## src/rtl/lock_pkg.sv

```systemverilog
// Shared types and constants for the lock controller: PIN and setup records,
// the six-digit display bundle, keypad codes and the factory setup record.
package lock_pkg;

  typedef struct packed {
    logic       status;
    logic [3:0] digit1;
    logic [3:0] digit2;
    logic [3:0] digit3;
    logic [3:0] digit4;
  } pinPac_t;

  typedef struct packed {
    logic        bip_status;
    logic [15:0] bip_time;
    logic [15:0] tranca_aut_time;
    pinPac_t     master_pin;
    pinPac_t     pin1;
    pinPac_t     pin2;
    pinPac_t     pin3;
    pinPac_t     pin4;
  } setupPac_t;

  // Six BCD display digits, index 5 is the leftmost; 4'hF shows blank.
  typedef logic [5:0][3:0] bcdPac_t;

  localparam logic [3:0] KEY_CONFIRM = 4'hF;
  localparam logic [3:0] KEY_DISABLE = 4'hE;
  localparam logic [3:0] KEY_ABORT   = 4'hA;
  localparam logic [3:0] BCD_BLANK   = 4'hF;

  localparam setupPac_t SETUP_DEFAULT = '{
    bip_status:      1'b1,
    bip_time:        16'd5000,
    tranca_aut_time: 16'd5000,
    master_pin:      '{status: 1'b0, digit1: 4'd1, digit2: 4'd2, digit3: 4'd3, digit4: 4'd4},
    pin1:            '{status: 1'b1, digit1: 4'd0, digit2: 4'd0, digit3: 4'd0, digit4: 4'd0},
    pin2:            '{status: 1'b0, digit1: 4'd0, digit2: 4'd0, digit3: 4'd0, digit4: 4'd0},
    pin3:            '{status: 1'b0, digit1: 4'd0, digit2: 4'd0, digit3: 4'd0, digit4: 4'd0},
    pin4:            '{status: 1'b0, digit1: 4'd0, digit2: 4'd0, digit3: 4'd0, digit4: 4'd0}
  };

  // Converts a whole number of seconds into clock cycles, truncated to 16 bits.
  function automatic logic [15:0] secs_to_cycles(input logic [6:0] secs, input int clk_hz);
    return 16'(int'(secs) * clk_hz);
  endfunction

endpackage

```

## src/rtl/setup_entry_buf.sv

```systemverilog
// Four-digit keypad entry buffer. Digits fill slot 0 first; unused slots read
// 4'hF so they display blank. Also presents the first one or two digits as a
// decimal value for the seconds-valued menu items.
module setup_entry_buf (
  input  logic            clk,
  input  logic            rst,
  input  logic            clear_i,
  input  logic            append_i,
  input  logic [3:0]      digit_i,
  input  logic [2:0]      max_cnt_i,
  output logic [3:0][3:0] digits_o,
  output logic [2:0]      count_o,
  output logic [6:0]      value_o
);

  logic [2:0] count_q;
  logic [2:0] count_d;
  logic       accept;

  // A digit is only taken while the item still has room for it.
  assign accept = append_i && (count_q < max_cnt_i);

  // Fill counter: cleared by clear_i, bumped on each accepted digit.
  always_comb begin
    count_d = count_q;
    if (clear_i) begin
      count_d = 3'd0;
    end else if (accept) begin
      count_d = count_q + 3'd1;
    end
  end

  // Counter register.
  always_ff @(posedge clk or posedge rst) begin
    if (rst) begin
      count_q <= 3'd0;
    end else begin
      count_q <= count_d;
    end
  end

  for (genvar gi = 0; gi < 4; gi++) begin : g_digit
    logic [3:0] digit_q;

    // Slot gi captures the digit that arrives while the count equals gi.
    always_ff @(posedge clk or posedge rst) begin
      if (rst) begin
        digit_q <= 4'hF;
      end else if (clear_i) begin
        digit_q <= 4'hF;
      end else if (accept && (count_q == 3'(gi))) begin
        digit_q <= digit_i;
      end
    end

    assign digits_o[gi] = digit_q;
  end

  assign count_o = count_q;

  // Decimal value of a one- or two-digit entry (items never exceed two here).
  always_comb begin
    value_o = 7'd0;
    if (count_q == 3'd1) begin
      value_o = {3'b000, digits_o[0]};
    end else if (count_q >= 3'd2) begin
      value_o = ({3'b000, digits_o[0]} * 7'd10) + {3'b000, digits_o[1]};
    end
  end

endmodule

```

## src/rtl/setup_controller.sv

```systemverilog
// Configuration menu sequencer. While setup_on is high it walks the installer
// through seven items (bip status, two times, four PINs), editing a working
// copy of the setup record, then hands the result back with a one-cycle
// setup_end pulse. Abort and keypad inactivity restore the incoming record.
module setup_controller
  import lock_pkg::*;
#(
  parameter int CLK_HZ     = 1000,
  parameter int TIMEOUT_S  = 30,
  parameter int TIME_MIN_S = 5,
  parameter int TIME_MAX_S = 60
) (
  input  logic       clk,
  input  logic       rst,
  input  logic       setup_on,
  input  logic       key_valid,
  input  logic [3:0] key_code,
  input  setupPac_t  data_setup_old,
  output setupPac_t  data_setup_new,
  output logic       setup_end,
  output bcdPac_t    bcd_out,
  output logic       bcd_enable
);

  localparam logic [2:0] ST_IDLE = 3'd0;
  localparam logic [2:0] ST_LOAD = 3'd1;
  localparam logic [2:0] ST_EDIT = 3'd2;
  localparam logic [2:0] ST_DONE = 3'd3;
  localparam logic [2:0] ST_WAIT = 3'd4;

  localparam int TIMEOUT_CYC = TIMEOUT_S * CLK_HZ;
  localparam int TIMER_W     = $clog2(TIMEOUT_CYC);
  localparam logic [TIMER_W-1:0] TIMER_LAST = TIMER_W'(TIMEOUT_CYC - 1);
  localparam logic [6:0] SECS_MIN = 7'(TIME_MIN_S);
  localparam logic [6:0] SECS_MAX = 7'(TIME_MAX_S);

  logic [2:0]         state_q, state_d;
  logic [2:0]         item_q, item_d;
  setupPac_t          work_q, work_d;
  setupPac_t          new_q, new_d;
  logic               end_q, end_d;
  logic [TIMER_W-1:0] timer_q, timer_d;
  logic               key_valid_q;
  logic               key_edge;

  logic               buf_clear;
  logic               buf_append;
  logic [2:0]         buf_max;
  logic [3:0][3:0]    buf_digits;
  logic [2:0]         buf_count;
  logic [6:0]         buf_value;

  logic               advance;
  logic               abort;
  logic               time_ok;
  logic [15:0]        time_cyc;
  pinPac_t            entered_pin;

  assign key_edge = key_valid && !key_valid_q;

  setup_entry_buf u_entry_buf (
    .clk       (clk),
    .rst       (rst),
    .clear_i   (buf_clear),
    .append_i  (buf_append),
    .digit_i   (key_code),
    .max_cnt_i (buf_max),
    .digits_o  (buf_digits),
    .count_o   (buf_count),
    .value_o   (buf_value)
  );

  // Digit capacity of the current item and the decoded forms of the entry.
  always_comb begin
    buf_max = 3'd4;
    if (item_q == 3'd1) begin
      buf_max = 3'd1;
    end else if (item_q <= 3'd3) begin
      buf_max = 3'd2;
    end
    time_ok     = (buf_value >= SECS_MIN) && (buf_value <= SECS_MAX);
    time_cyc    = secs_to_cycles(buf_value, CLK_HZ);
    entered_pin = '{status: 1'b1, digit1: buf_digits[0], digit2: buf_digits[1],
                    digit3: buf_digits[2], digit4: buf_digits[3]};
  end

  // Menu sequencing, key interpretation and inactivity timeout.
  always_comb begin
    state_d    = state_q;
    item_d     = item_q;
    work_d     = work_q;
    timer_d    = timer_q;
    buf_clear  = 1'b0;
    buf_append = 1'b0;
    advance    = 1'b0;
    abort      = 1'b0;
    case (state_q)
      ST_IDLE: begin
        if (setup_on) begin
          state_d = ST_LOAD;
        end
      end
      ST_LOAD: begin
        if (!setup_on) begin
          state_d = ST_IDLE;
        end else begin
          work_d    = data_setup_old;
          item_d    = 3'd1;
          timer_d   = '0;
          buf_clear = 1'b1;
          state_d   = ST_EDIT;
        end
      end
      ST_EDIT: begin
        if (!setup_on) begin
          // Cancelled by the operational FSM: leave quietly, no result.
          buf_clear = 1'b1;
          state_d   = ST_IDLE;
        end else if (key_edge) begin
          // Any key press restarts the inactivity window, even at terminal count.
          timer_d = '0;
          if (key_code <= 4'd9) begin
            buf_append = (item_q != 3'd1) || (key_code <= 4'd1);
          end else if (key_code == KEY_CONFIRM) begin
            if (buf_count == 3'd0) begin
              advance = 1'b1;
            end else if (item_q == 3'd1) begin
              work_d.bip_status = buf_digits[0][0];
              advance           = 1'b1;
            end else if (item_q <= 3'd3) begin
              if (time_ok) begin
                if (item_q == 3'd2) begin
                  work_d.bip_time = time_cyc;
                end else begin
                  work_d.tranca_aut_time = time_cyc;
                end
                advance = 1'b1;
              end else begin
                buf_clear = 1'b1;
              end
            end else if (buf_count == 3'd4) begin
              case (item_q)
                3'd4:    work_d.pin1 = entered_pin;
                3'd5:    work_d.pin2 = entered_pin;
                3'd6:    work_d.pin3 = entered_pin;
                default: work_d.pin4 = entered_pin;
              endcase
              advance = 1'b1;
            end else begin
              buf_clear = 1'b1;
            end
          end else if (key_code == KEY_DISABLE) begin
            // pin1 is the fallback user PIN and can never be switched off.
            if (item_q >= 3'd5) begin
              case (item_q)
                3'd5:    work_d.pin2.status = 1'b0;
                3'd6:    work_d.pin3.status = 1'b0;
                default: work_d.pin4.status = 1'b0;
              endcase
              advance = 1'b1;
            end
          end else if (key_code == KEY_ABORT) begin
            abort = 1'b1;
          end
        end else if (timer_q == TIMER_LAST) begin
          abort = 1'b1;
        end else begin
          timer_d = timer_q + TIMER_W'(1);
        end

        if (advance) begin
          buf_clear = 1'b1;
          if (item_q == 3'd7) begin
            state_d = ST_DONE;
          end else begin
            item_d = item_q + 3'd1;
          end
        end
        if (abort) begin
          work_d    = data_setup_old;
          buf_clear = 1'b1;
          state_d   = ST_DONE;
        end
      end
      ST_DONE: begin
        state_d = ST_WAIT;
      end
      ST_WAIT: begin
        if (!setup_on) begin
          state_d = ST_IDLE;
        end
      end
      default: begin
        state_d = ST_IDLE;
      end
    endcase
  end

  // Result publication: the record and the pulse leave DONE together.
  always_comb begin
    end_d = (state_q == ST_DONE);
    new_d = (state_q == ST_DONE) ? work_q : new_q;
  end

  // State registers.
  always_ff @(posedge clk or posedge rst) begin
    if (rst) begin
      state_q     <= ST_IDLE;
      item_q      <= 3'd0;
      work_q      <= SETUP_DEFAULT;
      new_q       <= SETUP_DEFAULT;
      end_q       <= 1'b0;
      timer_q     <= '0;
      key_valid_q <= 1'b0;
    end else begin
      state_q     <= state_d;
      item_q      <= item_d;
      work_q      <= work_d;
      new_q       <= new_d;
      end_q       <= end_d;
      timer_q     <= timer_d;
      key_valid_q <= key_valid;
    end
  end

  // Display: item number on the left, blank, then the entered digits.
  always_comb begin
    bcd_out    = {6{BCD_BLANK}};
    bcd_enable = (state_q != ST_IDLE);
    if (state_q != ST_IDLE) begin
      bcd_out[5] = {1'b0, item_q};
      bcd_out[3] = buf_digits[0];
      bcd_out[2] = buf_digits[1];
      bcd_out[1] = buf_digits[2];
      bcd_out[0] = buf_digits[3];
    end
  end

  assign data_setup_new = new_q;
  assign setup_end      = end_q;

endmodule

```

## config.mk

```make
export PLATFORM = ihp-sg13g2
export DESIGN_NAME = setup_controller
export DESIGN_NICKNAME = d
export VERILOG_FILES = /design/src/rtl/lock_pkg.sv /design/src/rtl/setup_entry_buf.sv /design/src/rtl/setup_controller.sv
export SDC_FILE = /design/constraint.sdc
export NUM_CORES = 1
export LEC_CHECK = 0
export BUFFER_PORTS_ARGS = -buffer_cell sg13g2_buf_2
export CORE_MARGIN = 25
export CORE_UTILIZATION = 35
export CTS_BUF_LIST = sg13g2_buf_16
export DETAILED_ROUTE_END_ITERATION = 7
export GPL_TIMING_DRIVEN = 0
export SYNTH_ARGS = -nofsm -noshare
export SYNTH_HDL_FRONTEND = slang
export SYNTH_SLANG_ARGS = --single-unit
```

## constraint.sdc

```tcl
create_clock -name clk -period 12.65 [get_ports clk]
set_clock_uncertainty 0.15 [all_clocks]
set_input_delay 0.6325 -clock clk [delete_from_list [all_inputs] [get_ports clk]]
set_output_delay 0.6325 -clock clk [all_outputs]
set_load 0.05 [all_outputs]
```

After elaboration in Yosys (flattened, before gate mapping)
Cells that the tools add are included.
{ "totals": {"ff_bits": 278, "input_bits": 126, "out_inout_bits": 144, "wordCells": 277} }
{ "classes": {"addsub": 4, "n_mux": 109, "n_eq_ne": 55, "magnitude_cmp": 8, "n_reduce_logical": 33, "multipliers": 2} }
{ "ops": {"columns": ["cell", "count"], "rows": [
  ["68-bit 2-to-1 mux", 7],
  ["118-bit 2-to-1 mux", 2],
  ["118-bit one-hot mux with 2 select lines", 1],
  ["33-bit 2-to-1 mux", 5],
  ["16-bit 2-to-1 mux", 6],
  ["32-bit 2-to-1 mux", 3],
  ["17-bit 2-to-1 mux", 5],
  ["11-bit AND reduction", 6],
  ["15-bit 2-to-1 mux", 4],
  ["1-bit 2-to-1 mux", 49],
  ["3-bit inequality test, second input constant", 15],
  ["13-bit AND reduction", 3],
  ["4-bit 2-to-1 mux", 9],
  ["3-bit 2-to-1 mux", 11],
  ["4-bit inequality test, second input constant", 8],
  ["15-bit one-hot mux with 2 select lines", 1],
  ["3-bit equality test, second input constant", 6],
  ["15-bit by 1-bit adder with 15-bit output, second input constant", 1],
  ["15-bit equality test, second input constant", 1],
  ["3-bit by 2-bit equality test with 1-bit output, second input constant", 5],
  ["3-bit one-hot mux with 5 select lines", 1],
  ["7-bit 2-to-1 mux", 2],
  ["7-bit by 7-bit multiplier with 13-bit output, second input constant", 1],
  ["4-bit equality test, second input constant", 3],
  ["other kinds (31)", 56]
]} }

Logic depth before layout (Yosys ltp)
Gate-level depths: netlist of the first run.
{ "depth": {"depth_word": 19, "mapped_depth": 19, "ltp_nobuf": 13} }

Cells and area by module
A second synthesis of the first run with hierarchy kept.
{ "hier_totals": {"cells_unflattened": 1280, "area_unflattened_um2": 24999.9} }
{ "modules_own_cells": {"columns": ["module", "n_inst", "cells_per_inst", "area_per_inst_um2"], "rows": [
  ["setup_controller", 1, 1121, 22663.0],
  ["setup_entry_buf", 1, 159, 2336.9]
]} }

Least setup slack after synthesis of the first run
OpenSTA, ideal clock, no wires.
{ "synth_timing": {"kind": "input to register", "start": "in setup_on", "end": "reg timer_q[14]", "setup_slack_ns": 10.249, "required_time_ns": 12.376, "cell_stages": 14, "t_arrival_ns": 2.128, "setup_ns": 0.124, "path_cell_list": "buf_1 inv_1 nor2_1 nand2_1 nor3_1 and2_1 and3_1 buf_1 and4_1 buf_1 nand3_1 nor2_1 xnor2_1 nor2_1"} }
{ "synth_via": {"elab_chain_len": 2, "elab_cells_between_ends": 3, "cone_classes": "eq/ne (2); reduce/logical (1)"} }
{ "synth_lines": {"columns": ["element", "line", "rtl"], "rows": [
  ["from (decl)", "setup_controller.sv:15", "input logic setup_on,"],
  ["2-bit inequality test (no source line)", null, null],
  ["4-bit AND reduction (no source line) *", null, null],
  ["to (signal assigned)", "setup_controller.sv:221", "timer_q <= timer_d;"],
  ["to (decl)", "setup_controller.sv:42", "logic [TIMER_W-1:0] timer_q, timer_d;"]
]} }
Every way passes the cells marked *; elsewhere a longest branch is shown, timed or not.
A chain may end at the register's enable or synchronous reset.

Worst setup path after layout of the first run
{ "layout_timing": {"start": "reg u_entry_buf.g_digit[0].digit_q[2]", "end": "reg work_q[107] (netlist name)"} }
{ "layout_via": {"elab_chain_len": 16, "elab_cells_between_ends": 21, "cone_classes": "add/sub (1); mul (2); order compare (2); eq/ne (1); mux (13); reduce/logical (2)"} }
{ "layout_lines": {"columns": ["element", "line", "rtl"], "rows": [
  ["from (decl)", "setup_entry_buf.sv:43", "logic [3:0] digit_q;"],
  ["from (signal assigned)", "setup_entry_buf.sv:52", "digit_q <= digit_i;"],
  ["4-bit by 3-bit multiplier with 6-bit output", "setup_entry_buf.sv:67", "value_o = ({3'b000, digits_o[0]} * 7'd10) + {3'b000, digits_o[1]};"],
  ["7-bit by 4-bit adder with 7-bit output", "setup_entry_buf.sv:67", null],
  ["7-bit 2-to-1 mux", "setup_entry_buf.sv:66", "end else if (count_q >= 3'd2) begin"],
  ["7-bit 2-to-1 mux *", "setup_entry_buf.sv:64", "if (count_q == 3'd1) begin"],
  ["7-bit by 7-bit multiplier with 13-bit output", "lock_pkg.sv:45", "return 16'(int'(secs) * clk_hz);"],
  ["16-bit 2-to-1 mux", "setup_controller.sv:132", "if (item_q == 3'd2) begin"],
  ["32-bit 2-to-1 mux", "setup_controller.sv:131", "if (time_ok) begin"],
  ["32-bit 2-to-1 mux", "setup_controller.sv:130", "end else if (item_q <= 3'd3) begin"],
  ["32-bit 2-to-1 mux", "setup_controller.sv:127", "end else if (item_q == 3'd1) begin"],
  ["33-bit 2-to-1 mux", "setup_controller.sv:125", "if (buf_count == 3'd0) begin"],
  ["33-bit 2-to-1 mux", "setup_controller.sv:124", "end else if (key_code == KEY_CONFIRM) begin"],
  ["33-bit 2-to-1 mux", "setup_controller.sv:122", "if (key_code <= 4'd9) begin"],
  ["33-bit 2-to-1 mux", "setup_controller.sv:119", "end else if (key_edge) begin"],
  ["33-bit 2-to-1 mux", "setup_controller.sv:115", "if (!setup_on) begin"],
  ["118-bit 2-to-1 mux", "setup_controller.sv:179", "if (abort) begin"],
  ["118-bit one-hot mux with 2 select lines", "setup_controller.sv:97", "case (state_q)"],
  ["to (signal assigned)", "setup_controller.sv:218", "work_q <= work_d;"],
  ["to (decl)", "setup_controller.sv:39", "setupPac_t work_q, work_d;"]
]} }
Every way passes the cells marked *; elsewhere a longest branch is shown, timed or not. The select of a mux whose other input is x is not followed.

==> summary.md, run 1 <==
| Metric | Value |
|---|---|
| Run status | finished, final reports clean |
| I/O pin count | 270 |
| Commonest non-fill, non-tap cell in the layout | sg13g2_buf_2 |
| Biggest fanout along the worst timing path | 8 |
| Metal3 wirelength from detailed routing | 32140 um |
| Synth Instances | 1532 |
| Post-Synthesis Cell Area | 26350 um^2 |
| Worst ir drop on vdd | 2054 uV |
| Ant diodes | 0 |
| Root buffer cell | sg13g2_buf_16 |
| Fin. Hold Viols | 0 |
| Final estimated routing congestion in global placement | 0.5664 |
| Tightest Hold Check Type | reg -> reg |
| Largest net degree at the start of global routing | 9 |
| Residual DRC count | 0 |
| Post-Place Cells | 1940 |
| Register area share after synthesis | 0.5168 |
| Type of the setup path with the least slack | reg -> reg |
| Critical Path Start Type | flop |
| Width of the die | 324.4 um |
| Antenna violations before repair | 0 |
| Number of cell rows | 72 |
| Amount of wire on Metal4 after detailed routing | 3871 um |
| Total Neg Setup Slack | 0 ns |
| Post-synthesis register bit count | 278 |
| Clock tree from TritonCTS | done |
| Number of filler cells placed in the layout | 4445 |
| Insertion delay of the later-clocked pin in the worst-skew pair | 0.27 ns |
| Area added between synthesis and finish | 21.49% |
| Num tapcells | 0 |
| LEAKAGE | 2875 nW |
| Commonest non-fill, non-tap cells in the layout | 284 x sg13g2_buf_2, 278 x sg13g2_dfrbpq_1, 227 x sg13g2_buf_1 |
| Wire length after detailed routing | 73710 um |
| Mean number of vias per cell | 6.618 |
| # hold bufs at CTS | 0 |
| Worst reg2reg setup slack | 8.99 ns |
| Post-CTS Setup Inserts | 0 |
| Clock slew at reported path FFs | 0.02 ns |
| Register area | 13620 um^2 |
| Worst Path Required | 12.65 ns |
| Final cell count without fillers | 1990 |
| Fin nets | 2112 |
| Mean post-synth cell area | 17.20 um^2 |
| Crit end category | flop |
| Final worst-path cycle share | 0.2894 |
| Areal power density over the cells | 116.8 nW/um^2 |
| Yosys warnings | 1 |
| MaxCap Viol Count | 0 |
| Headroom to the max-slew limit | 0.8369 |
| Buffers added on ports | 261 |
| Initial cell density of the core | 0.3539 |
| CTS buffer count | 44 |
| Clock tree sinks | 278 |
| Antenna viol nets, final | 0 |
| Number of global-route vias before repair | 13240 |
| Die Footprint | 105200 um^2 |
| Max-fanout violation count | 0 |
| Transition time at the pin with the least slew margin | 0.4089 ns |
| Total of cells resized after clock tree synthesis | 0 |
| Fraction of layout instances using a drive strength above 1 | 0.1945 |
| Number of endpoints failing setup at the final stage | 0 |
| Unrepaired setup endpoints after global routing | false |
| Combined area of the multi-input logic cells | 10890 um^2 |
| Vias | 13170 |
| Detailed placement HPWL | 60840 um |
| WL/cell | 37.04 um |
| H-tree lvl count | 3 |
| Congestion Overflow GR | 0 |
| Placeable Area | 74460 um^2 |
| All-layer global routing usage | 0.08864 |
| First-iteration detailed-routing DRC count | 873 |
| Number of distinct library cell variants in the gate-level netlist after synthesis | 38 |
| Longest Clk Path Bufs | 3 |
| Die extent in y | 324.4 um |
| Total count of max-transition violations in the final report | 0 |
| Final critical delay including setup and external delays | 3.661 ns |
| Highest attainable clock frequency | 273.2 MHz |
| Arrival time of the worst setup path | 3.66 ns |
| First-pass iteration count of the detailed router | 5 |
| First-pass GRT wire length | 106800 um |
| Sum of routed wire segments on Metal2 | 37660 um |
-- layer usage --
metal / GRT usage / share of wire / vias up
Metal1: - / - / 6403
Metal2: 0.2174 / 0.51 / 6314
Metal3: 0.1382 / 0.44 / 448
Metal4: 0.007472 / 0.053 / 4
Metal5: 0 / 0.00057 / -
-- state kept, by name, indices dropped and copies added, names as in the netlist --
name / count
data_setup_new: 118
item_q: 3
key_valid_q: 1
setup_end: 1
state_q: 3
timer_q: 15
u_entry_buf.count_o: 3
u_entry_buf.g_digit.digit_q: 16
work_q: 118
-- critical path: stages (launching register included) --
cell and delay (ns):
sg13g2_dfrbpq_1 0.24, sg13g2_buf_8 0.11, sg13g2_buf_1 0.16, sg13g2_buf_2 0.13
sg13g2_buf_1 0.17, sg13g2_buf_2 0.14, sg13g2_buf_1 0.23, sg13g2_nor4_1 0.13
sg13g2_a221oi_1 0.28, sg13g2_buf_8 0.17, sg13g2_buf_1 0.16, sg13g2_and4_1 0.21
sg13g2_a221oi_1 0.13, sg13g2_nand2_1 0.09, sg13g2_a21oi_1 0.12, sg13g2_nand2b_1 0.09
sg13g2_buf_4 0.12, sg13g2_buf_1 0.23, sg13g2_buf_8 0.14, sg13g2_buf_1 0.18
sg13g2_a21o_1 0.16
-- synthesized netlist by cell type (all sizes together) --
cell    count  area share
a21o       27       0.013
a21oi     102       0.036
a221oi     24       0.013
a22oi      28       0.012
and2       23      0.0079
and3        7      0.0034
and4        6      0.0033
buf       136       0.058
dfrbpq    278        0.52
inv        58       0.012
mux2      121       0.083
nand2     194       0.054
nand2b     18      0.0062
nand3      30       0.010
nand3b      5      0.0024
nand4      17      0.0070
nor2      122       0.034
nor2b      13      0.0045
nor3       26      0.0095
nor4        8      0.0041
o21ai     226       0.078
or2        13      0.0045
or3         6      0.0032
or4         2      0.0012
tiehi       1     0.00028
xnor2      30       0.017
xor2       11      0.0061
-- power breakdown --
group	switching, mW	total, mW	internal [mW]
sequential	0.119	1.81	1.69
clock	0.274	0.839	0.563
combinational	0.717	1.09	0.375
-- through the flow --
stage	hold WS, ns	area, um^2	power, mW	utilization	setup WS [ns]
final	0.1305	32020	3.740	0.4300	8.989
after global routing	0.1423	32020	3.880	0.4300	8.752
after CTS	0.1329	32020	3.746	0.4300	9.073
after detailed placement	0.1262	29790	2.910	0.4000	8.950
after global placement	0.1201	28740	2.878	0.3860	5.047
after floorplan	0.1109	26380	2.532	-	6.967
-- kinds of logic after synthesis --
kind of cell | share of synthesized area
buffers and inverters | 0.06981
xor gates and xnor gates | 0.02258
DFF | 0.5168
and+or+nand+nor | 0.1557
other | 0.0002754
muxes | 0.08331
AOI/OAI and AO/OA | 0.1515
-- worst paths after layout --
path | startpoint | endpoint | cells after the start
max in group asynchronous | rst | data_setup_new[45] | 7
min reg2reg | work_q[67] | data_setup_new[67] | 2
max reg2reg | u_entry_buf.g_digit[0].digit_q[2] | work_q[107] | 20
max | u_entry_buf.g_digit[0].digit_q[2] | work_q[107] | 20
min | work_q[67] | data_setup_new[67] | 2
min in group asynchronous | rst | work_q[87] | 3
-- layout make-up --
class                           count  area share
Tie cell                            4   0.0009067
Inverter                           58    0.009860
Sequential cell                   278      0.4253
Multi-Input combinational cell   1059      0.3401
Clock inverter                      1   0.0002267
Clock buffer                       49     0.06942
Buffer                            136     0.04760
Timing Repair Buffer              405      0.1066
Power figures use the tool's default switching activity.
==> run 2, diff against run 1 <==
Clock period 12.65 ns to 3.2 ns, I/O delays scaled along.
==> run 2 against run 1 <==
Against the previous run:
- die area is the same
- register-to-register slack lost 8.9 ns
- global-route usage grew 0.36 points
- count of clock-buffer cells in the layout is the same
- fmax grew 19%
- clock power grew to 4.0 times the previous value
- first-iteration DRC count grew 12%
- wire length grew 4.5%
- critical path type unchanged
- worst setup slack lost 8.9 ns
- critical endpoint unchanged
- cell count grew 6.4%
- non-clock buffer count grew 127
==> summary.md, run 2 (synthesis results as in run 1) <==
| Metric | Value |
|---|---|
| Final critical delay including setup and external delays | 3.077 ns (-0.5835 ns) |
| I/O pin count | 270 (unchanged) |
| LEAKAGE | 2794 nW (-2.8%) |
| Area added between synthesis and finish | 29.45% |
| Total count of max-transition violations in the final report | 0 (unchanged) |
| Number of endpoints failing setup at the final stage | 0 (unchanged) |
| Clock slew at reported path FFs | 0.03 ns (about the same) |
| Critical Path Start Type | flop |
| Transition time at the pin with the least slew margin | 0.3593 ns (-0.04960 ns) |
| Num tapcells | 0 (unchanged) |
| Initial cell density of the core | 0.3539 (unchanged) |
| Largest net degree at the start of global routing | 9 (unchanged) |
| Width of the die | 324.4 um (unchanged) |
| Longest Clk Path Bufs | 3 (unchanged) |
| Root buffer cell | sg13g2_buf_16 |
| Final estimated routing congestion in global placement | 0.5726 (+1.1%) |
| Areal power density over the cells | 438.9 nW/um^2 (+280%) |
| Run status | finished, final reports clean |
| Fin. Hold Viols | 0 (unchanged) |
| Fraction of layout instances using a drive strength above 1 | 0.2017 (+0.007228) |
| Wire length after detailed routing | 77060 um (+4.5%) |
| Detailed placement HPWL | 60490 um (-0.56%) |
| Final core utilization | 0.4581 (+0.02814) |
| Arrival time of the worst setup path | 3.08 ns (-0.58 ns) |
| Worst ir drop on vdd | 5978 uV (+190%) |
| Ant diodes | 0 (unchanged) |
| First-pass iteration count of the detailed router | 5 (unchanged) |
| Clock tree from TritonCTS | done |
| Highest attainable clock frequency | 325.0 MHz (+19%) |
| First-pass GRT wire length | 111200 um (+4.2%) |
| Finished Cell Area | 34110 um^2 (+6.5%) |
| All-layer global routing usage | 0.09222 (+0.003582) |
| Mean number of vias per cell | 6.596 (-0.32%) |
| Number of global-route vias before repair | 13910 (+5.1%) |
| Insertion delay of the later-clocked pin in the worst-skew pair | 0.27 ns (about the same) |
| WL/cell | 36.40 um (-1.7%) |
| Metal3 wirelength from detailed routing | 32700 um (+1.7%) |
| Placeable Area | 74460 um^2 (unchanged) |
| Amount of wire on Metal4 after detailed routing | 4723 um (+22%) |
| Vias | 13960 (+6.0%) |
| Fin nets | 2239 (+6.0%) |
| Die Footprint | 105200 um^2 (unchanged) |
| Max-fanout violation count | 0 (unchanged) |
| Type of the setup path with the least slack | reg -> reg |
| Final Power | 14.97 mW (+300%) |
| Tightest Hold Check Type | in -> reg |
| Headroom to the max-slew limit | 0.8567 (+0.01978) |
| Residual DRC count | 0 (unchanged) |
| Sum of routed wire segments on Metal2 | 39540 um (+5.0%) |
| Buffers added on ports | 261 (unchanged) |
| Commonest non-fill, non-tap cell in the layout | sg13g2_buf_2 |
| Crit end category | flop |
| First-iteration detailed-routing DRC count | 980 (+12%) |
| Total Neg Setup Slack | 0 ns (unchanged) |
| Top layer used by detailed routing | Metal5 |
| Final worst-path cycle share | 0.9616 (+0.6722) |
| Antenna violations before repair | 0 (unchanged) |
| Worst Path Required | 3.20 ns (-9.45 ns) |
| Biggest fanout along the worst timing path | 8 (unchanged) |
| Number of cell rows | 72 (unchanged) |
| Die extent in y | 324.4 um (unchanged) |
| Antenna viol nets, final | 0 (unchanged) |
| Number of filler cells placed in the layout | 4276 (-3.8%) |
| CTS buffer count | 44 (unchanged) |
| MaxCap Viol Count | 0 (unchanged) |
| Congestion Overflow GR | 0 (unchanged) |
| Commonest non-fill, non-tap cells in the layout | 306 x sg13g2_buf_2, 277 x sg13g2_dfrbpq_1, 226 x sg13g2_o21ai_1 |
| Post-detailed-placement cell area | 29790 um^2 (about the same) |
| Clock tree sinks | 278 (unchanged) |
| H-tree lvl count | 3 (unchanged) |
run 2: cell count changes in the layout (fill, tap and decap cells not counted), moves of 2 or more:
cell,before,now
sg13g2_a21oi_1,98,95
sg13g2_a21oi_2,4,7
sg13g2_buf_1,227,212
sg13g2_buf_2,284,306
sg13g2_buf_4,9,16
sg13g2_dlygate4sd3_1,0,113
sg13g2_inv_1,58,56
sg13g2_inv_2,1,3
sg13g2_nand2b_1,18,16
sg13g2_nand2b_2,0,2
sg13g2_nor4_1,6,4
sg13g2_nor4_2,2,4
run 2: worst paths after layout:
| check | to | depth (start not counted) | slack, ns | from |
|---|---|---|---|---|
| hold reg to reg | work_q[52] | 2 | 0.13 | work_q[52] |
| min in group asynchronous | work_q[7] | 3 | 0.20 | rst |
| setup reg to reg | work_q[107] | 20 | 0.12 | u_entry_buf.g_digit[1].digit_q[3] |
| setup / recovery | work_q[107] | 20 | 0.12 | u_entry_buf.g_digit[1].digit_q[3] |
| hold / removal | work_q[112] | 4 | 0.04 | data_setup_old[112] |
| max in group asynchronous | data_setup_new[51] | 7 | 1.76 | rst |
run 2: layer usage:
layer	global-route usage	vias to the layer above
Metal5	0	-
Metal4	0.007631	16
Metal3	0.1393	610
Metal2	0.2319	6688
Metal1	-	6650
run 2: repair_timing:
item | 4_1_cts | 5_1_grt
setup endpoints to repair | 27 | 41
pin swaps | 4 | 19
hold buffers | 113 | 0
hold endpoints to repair | 114 | 0
setup buffers | 5 | 9
resized for setup | 11 | 31
run 2: worst max-delay path, cell delays in order, from the launching register on:
cell             delay, ns
sg13g2_dfrbpq_1       0.22
sg13g2_buf_4          0.12
sg13g2_buf_2          0.13
sg13g2_nand2b_1       0.11
sg13g2_a22oi_1        0.14
sg13g2_a21o_1         0.16
sg13g2_buf_4          0.12
sg13g2_a22oi_1        0.09
sg13g2_buf_8          0.11
sg13g2_buf_2          0.09
sg13g2_buf_1          0.16
sg13g2_and4_1         0.13
sg13g2_a221oi_1       0.24
sg13g2_nand2_1        0.17
sg13g2_a21oi_2        0.13
sg13g2_nand2b_1       0.09
sg13g2_buf_4          0.09
sg13g2_buf_2          0.14
sg13g2_buf_8          0.11
sg13g2_buf_2          0.12
sg13g2_a21o_1         0.13
run 2: area by class of cell:
cell class              instances  area (um^2)  share of cell area
flip-flops and latches        278        13620              0.3993
multi-input cells            1059        10940              0.3207
repair buffers                532         5438              0.1594
clock buffers                  49         2223             0.06515
plain buffers                 136         1537             0.04505
inverters                      58        319.3            0.009361
tie cells                       4        29.03           0.0008510
clock inverters                 1        7.258           0.0002127
run 2: per-stage QoR:
step / setup slack, ns / hold slack [ns] / instances
after global routing: -0.01460 / 0.01737 / 2117
after CTS: 0.007321 / 0.002719 / 2108
after detailed placement: -0.3479 / 0.1122 / 1940
after floorplan: 0.3099 / 0.04223 / 1535
after global placement: -0.8290 / 0.1105 / 1796
final: 0.1229 / 0.03867 / 2117
run 2: report_power, final:
part / internal (mW) / total (mW) / switching (mW)
sequential: 6.67 / 7.15 / 0.477
combinational: 1.57 / 4.48 / 2.90
clock: 2.23 / 3.34 / 1.11
total: 10.5 / 15.0 / 4.49
==> run 3, diff against run 2 <==
Settings changed: SYNTH_HIERARCHICAL set to 1.
==> run 3 against run 2 <==
Against the previous run:
- non-clock buffer count decreased by 86
- hold slack worse by 0.0062 ns
- synthesized area fell by 5.1%
- critical endpoint is now work_q[115]
- cell count is 14% lower
- critical path depth grew 2
- total power up 4.2%
- design area is 5.7% lower
- sequential share of layout area rose by 2.4 points
==> summary.md, run 3 <==
| Metric | Value |
|---|---|
| MaxCap Viol Count | 0 (unchanged) |
| Clock slew at reported path FFs | 0.03 ns (about the same) |
| Ant diodes | 0 (unchanged) |
| Placeable Area | 70490 um^2 (-5.3%) |
| H-tree lvl count | 3 (unchanged) |
| Run status | finished, final reports clean |
| Final core utilization | 0.4563 (-0.001845) |
| Arrival time of the worst setup path | 2.97 ns (-0.11 ns) |
| Headroom to the max-slew limit | 0.8327 (-0.02403) |
| Residual DRC count | 0 (unchanged) |
| Longest Clk Path Bufs | 3 (unchanged) |
| Post-detailed-placement cell area | 28260 um^2 (-5.1%) |
| Congestion Overflow GR | 0 (unchanged) |
| Fin nets | 1937 (-13%) |
| Post-Synthesis Cell Area | 25000 um^2 (-5.1%) |
| Number of endpoints failing setup at the final stage | 0 (unchanged) |
| Final estimated routing congestion in global placement | 0.5548 (-3.1%) |
| Worst ir drop on vdd | 13870 uV (+130%) |
| Number of cell rows | 70 (-2.8%) |
| Number of distinct library cell variants in the gate-level netlist after synthesis | 36 (-5.3%) |
| Total count of max-transition violations in the final report | 0 (unchanged) |
| Finished Cell Area | 32160 um^2 (-5.7%) |
| Commonest non-fill, non-tap cells in the layout | 318 x sg13g2_buf_2, 278 x sg13g2_dfrbpq_1, 223 x sg13g2_mux2_1 |
| First-pass iteration count of the detailed router | 5 (unchanged) |
| First-iteration detailed-routing DRC count | 622 (-37%) |
| Areal power density over the cells | 485.1 nW/um^2 (+11%) |
| LEAKAGE | 2651 nW (-5.1%) |
| Worst reg2reg setup slack | 0.21 ns (+0.08 ns) |
| I/O pin count | 270 (unchanged) |
| Number of cells on the worst hold path | 3 (-1) |
| Vias | 11500 (-18%) |
| Number of global-route vias before repair | 12090 (-13%) |
| Initial cell density of the core | 0.3547 (+0.0007488) |
| Largest net degree at the start of global routing | 9 (unchanged) |
| Type of the setup path with the least slack | reg -> reg |
| Critical Path Start Type | flop |
| Area share of the largest cell type after synthesis | 0.5448 (+0.02797) |
| WL/cell | 37.28 um (+2.4%) |
| Yosys warnings | 4 (+3) |
| Largest area contributor in the netlist | sg13g2_dfrbpq_1 |
| Tightest Hold Check Type | in -> reg |
| Post-synthesis register bit count | 278 (unchanged) |
| Crit end category | flop |
| Worst Path Required | 3.18 ns (-0.02 ns) |
| Most frequent cells after synthesis | 278 x sg13g2_dfrbpq_1, 223 x sg13g2_mux2_1, 93 x sg13g2_nor2_1, 85 x sg13g2_o21ai_1, 76 x sg13g2_a21o_1 |
| Antenna violations before repair | 0 (unchanged) |
| Biggest fanout along the worst timing path | 8 (unchanged) |
| Synth Instances | 1280 (-16%) |
| CTS buffer count | 44 (unchanged) |
| Die Footprint | 100700 um^2 (-4.4%) |
| Worst reg2reg path startpoint | u_entry_buf/g_digit[1].digit_q[3] |
| Detailed placement HPWL | 53920 um (-11%) |
| Worst Hold End | work_q[33] |
| Clock tree sinks | 278 (unchanged) |
| Mean number of vias per cell | 6.336 (-3.9%) |
| Startpoint of the tightest hold check path | data_setup_old[33] |
| Num tapcells | 0 (unchanged) |
| Final critical delay including setup and external delays | 2.993 ns (-0.08425 ns) |
| Top area cells in the synthesized netlist | sg13g2_dfrbpq_1 54%, sg13g2_mux2_1 16%, sg13g2_a21o_1 3.9% |
| Number of filler cells placed in the layout | 4019 (-6.0%) |
| Buffers added on ports | 264 (+1.1%) |
| Final worst-path cycle share | 0.9353 (-0.02633) |
| Width of the die | 317.3 um (-2.2%) |
| Register area share after synthesis | 0.5448 (+0.02797) |
| Insertion delay of the later-clocked pin in the worst-skew pair | 0.27 ns (about the same) |
| All-layer global routing usage | 0.08553 (-0.006695) |
| Fraction of layout instances using a drive strength above 1 | 0.2198 (+0.01813) |
| First-pass GRT wire length | 97610 um (-12%) |
| Max-fanout violation count | 0 (unchanged) |
| Die extent in y | 317.3 um (-2.2%) |
| Root buffer cell | sg13g2_buf_16 |
| Total Neg Setup Slack | 0 ns (unchanged) |
| Dominant register cell in the synthesized netlist | sg13g2_dfrbpq_1 |
| Antenna viol nets, final | 0 (unchanged) |
| Worst Reg2Reg Path Length in Cells | 22 (+10%) |
| Clock tree from TritonCTS | done |
| Unrepaired setup endpoints after global routing | false |
| Commonest non-fill, non-tap cell in the layout | sg13g2_buf_2 |
| Wire length after detailed routing | 67670 um (-12%) |
| Worst r2r dst | work_q[115] |
| Most numerous cell in the Yosys netlist | sg13g2_dfrbpq_1 |
| Fin. Hold Viols | 0 (unchanged) |
| Area added between synthesis and finish | 28.65% |
| Transition time at the pin with the least slew margin | 0.4195 ns (+0.06025 ns) |
| Mean post-synth cell area | 19.53 um^2 (+14%) |
| Highest attainable clock frequency | 334.1 MHz (+2.8%) |
run 3: worst max path at each step:
| stage | start | to | slack [ns] | cells after the start |
|---|---|---|---|---|
| 6_report | u_entry_buf/g_digit[1].digit_q[3] | work_q[115] | 0.21 | 22 |
| 5_1_grt | u_entry_buf/g_digit[0].digit_q[2] | work_q[115] | 0.003 | 20 |
| 4_1_cts | u_entry_buf/g_digit[0].digit_q[1] | work_q[92] | 0.01 | 22 |
| 3_5_place_dp | u_entry_buf/g_digit[0].digit_q[1] | work_q[97] | -0.28 | 22 |
| 3_3_place_gp | rst | data_setup_new[108] | -0.69 | 2 |
| 2_1_floorplan | rst | data_setup_new[0] | 0.47 | 1 |
run 3: power breakdown:
part	total, mW	switching (mW)	internal, mW
Sequential	7.30	0.515	6.79
Clock	3.34	1.11	2.23
Combinational	4.96	2.96	2.00
run 3: cell families after synthesis:
| kind of cell | count (synthesis) | synth area share |
|---|---|---|
| xor gates and xnor gates | 39 | 0.02264 |
| muxes | 223 | 0.1618 |
| buffers and inverters | 169 | 0.05204 |
| DFF | 278 | 0.5448 |
| AOI/OAI and AO/OA | 233 | 0.09889 |
| and+or+nand+nor | 337 | 0.1195 |
| other | 1 | 0.0002903 |
run 3: metal layers:
layer | global-route usage | up-vias | wire length [um]
Metal5 | 0 | - | 19
Metal3 | 0.1457 | 320 | 31920
Metal2 | 0.1991 | 5464 | 33600
Metal4 | 0.002417 | 6 | 2140
Metal1 | - | 5710 | -
run 3: cell type report:
type                    count  area (um^2)  share of cell area
flip-flops and latches    278        13620              0.4234
multi-input cells         832        10110              0.3144
repair buffers            482         4868              0.1514
clock buffers              49         2223             0.06910
plain buffers             100        923.5             0.02871
inverters                  69        381.0             0.01185
tie cells                   4        29.03           0.0009026
clock inverters             1        7.258           0.0002256
run 3: what timing repair did:
| action | 4_1_cts | 5_1_grt |
|---|---|---|
| hold endpoints to repair | 89 | 5 |
| endpoints found under the setup margin | 26 | 30 |
| resized for setup | 10 | 13 |
| setup buffers | 0 | 9 |
| pin swaps | 0 | 6 |
| hold buffers | 88 | 5 |
run 3: stage by stage:
step	hold slack, ns	setup WS (ns)	power [mW]	std cells
floorplan	0.04223	0.4684	10.56	1283
global placement	0.1120	-0.6927	12.04	1547
detailed placement	0.1121	-0.2775	12.22	1663
CTS	0.0004297	0.01152	15.65	1801
global route	0.001819	0.003448	16.22	1815
finish	0.03250	0.2072	15.60	1815
run 3: critical path, stage by stage, from the launching register on:
cell and delay, ns:
sg13g2_dfrbpq_1 0.18, sg13g2_buf_1 0.09, sg13g2_buf_2 0.13, sg13g2_o21ai_1 0.10, sg13g2_a21o_1 0.12, sg13g2_nand3_1 0.10
sg13g2_xnor2_1 0.12, sg13g2_nor2_1 0.12, sg13g2_buf_8 0.12, sg13g2_buf_4 0.09, sg13g2_buf_1 0.15, sg13g2_buf_2 0.14
sg13g2_buf_2 0.13, sg13g2_nand2_1 0.09, sg13g2_a21oi_1 0.09, sg13g2_o21ai_1 0.07, sg13g2_a21o_1 0.18, sg13g2_a221oi_1 0.17
sg13g2_buf_2 0.14, sg13g2_nor3_2 0.07, sg13g2_buf_1 0.09, sg13g2_o21ai_1 0.09, sg13g2_nand4_1 0.11
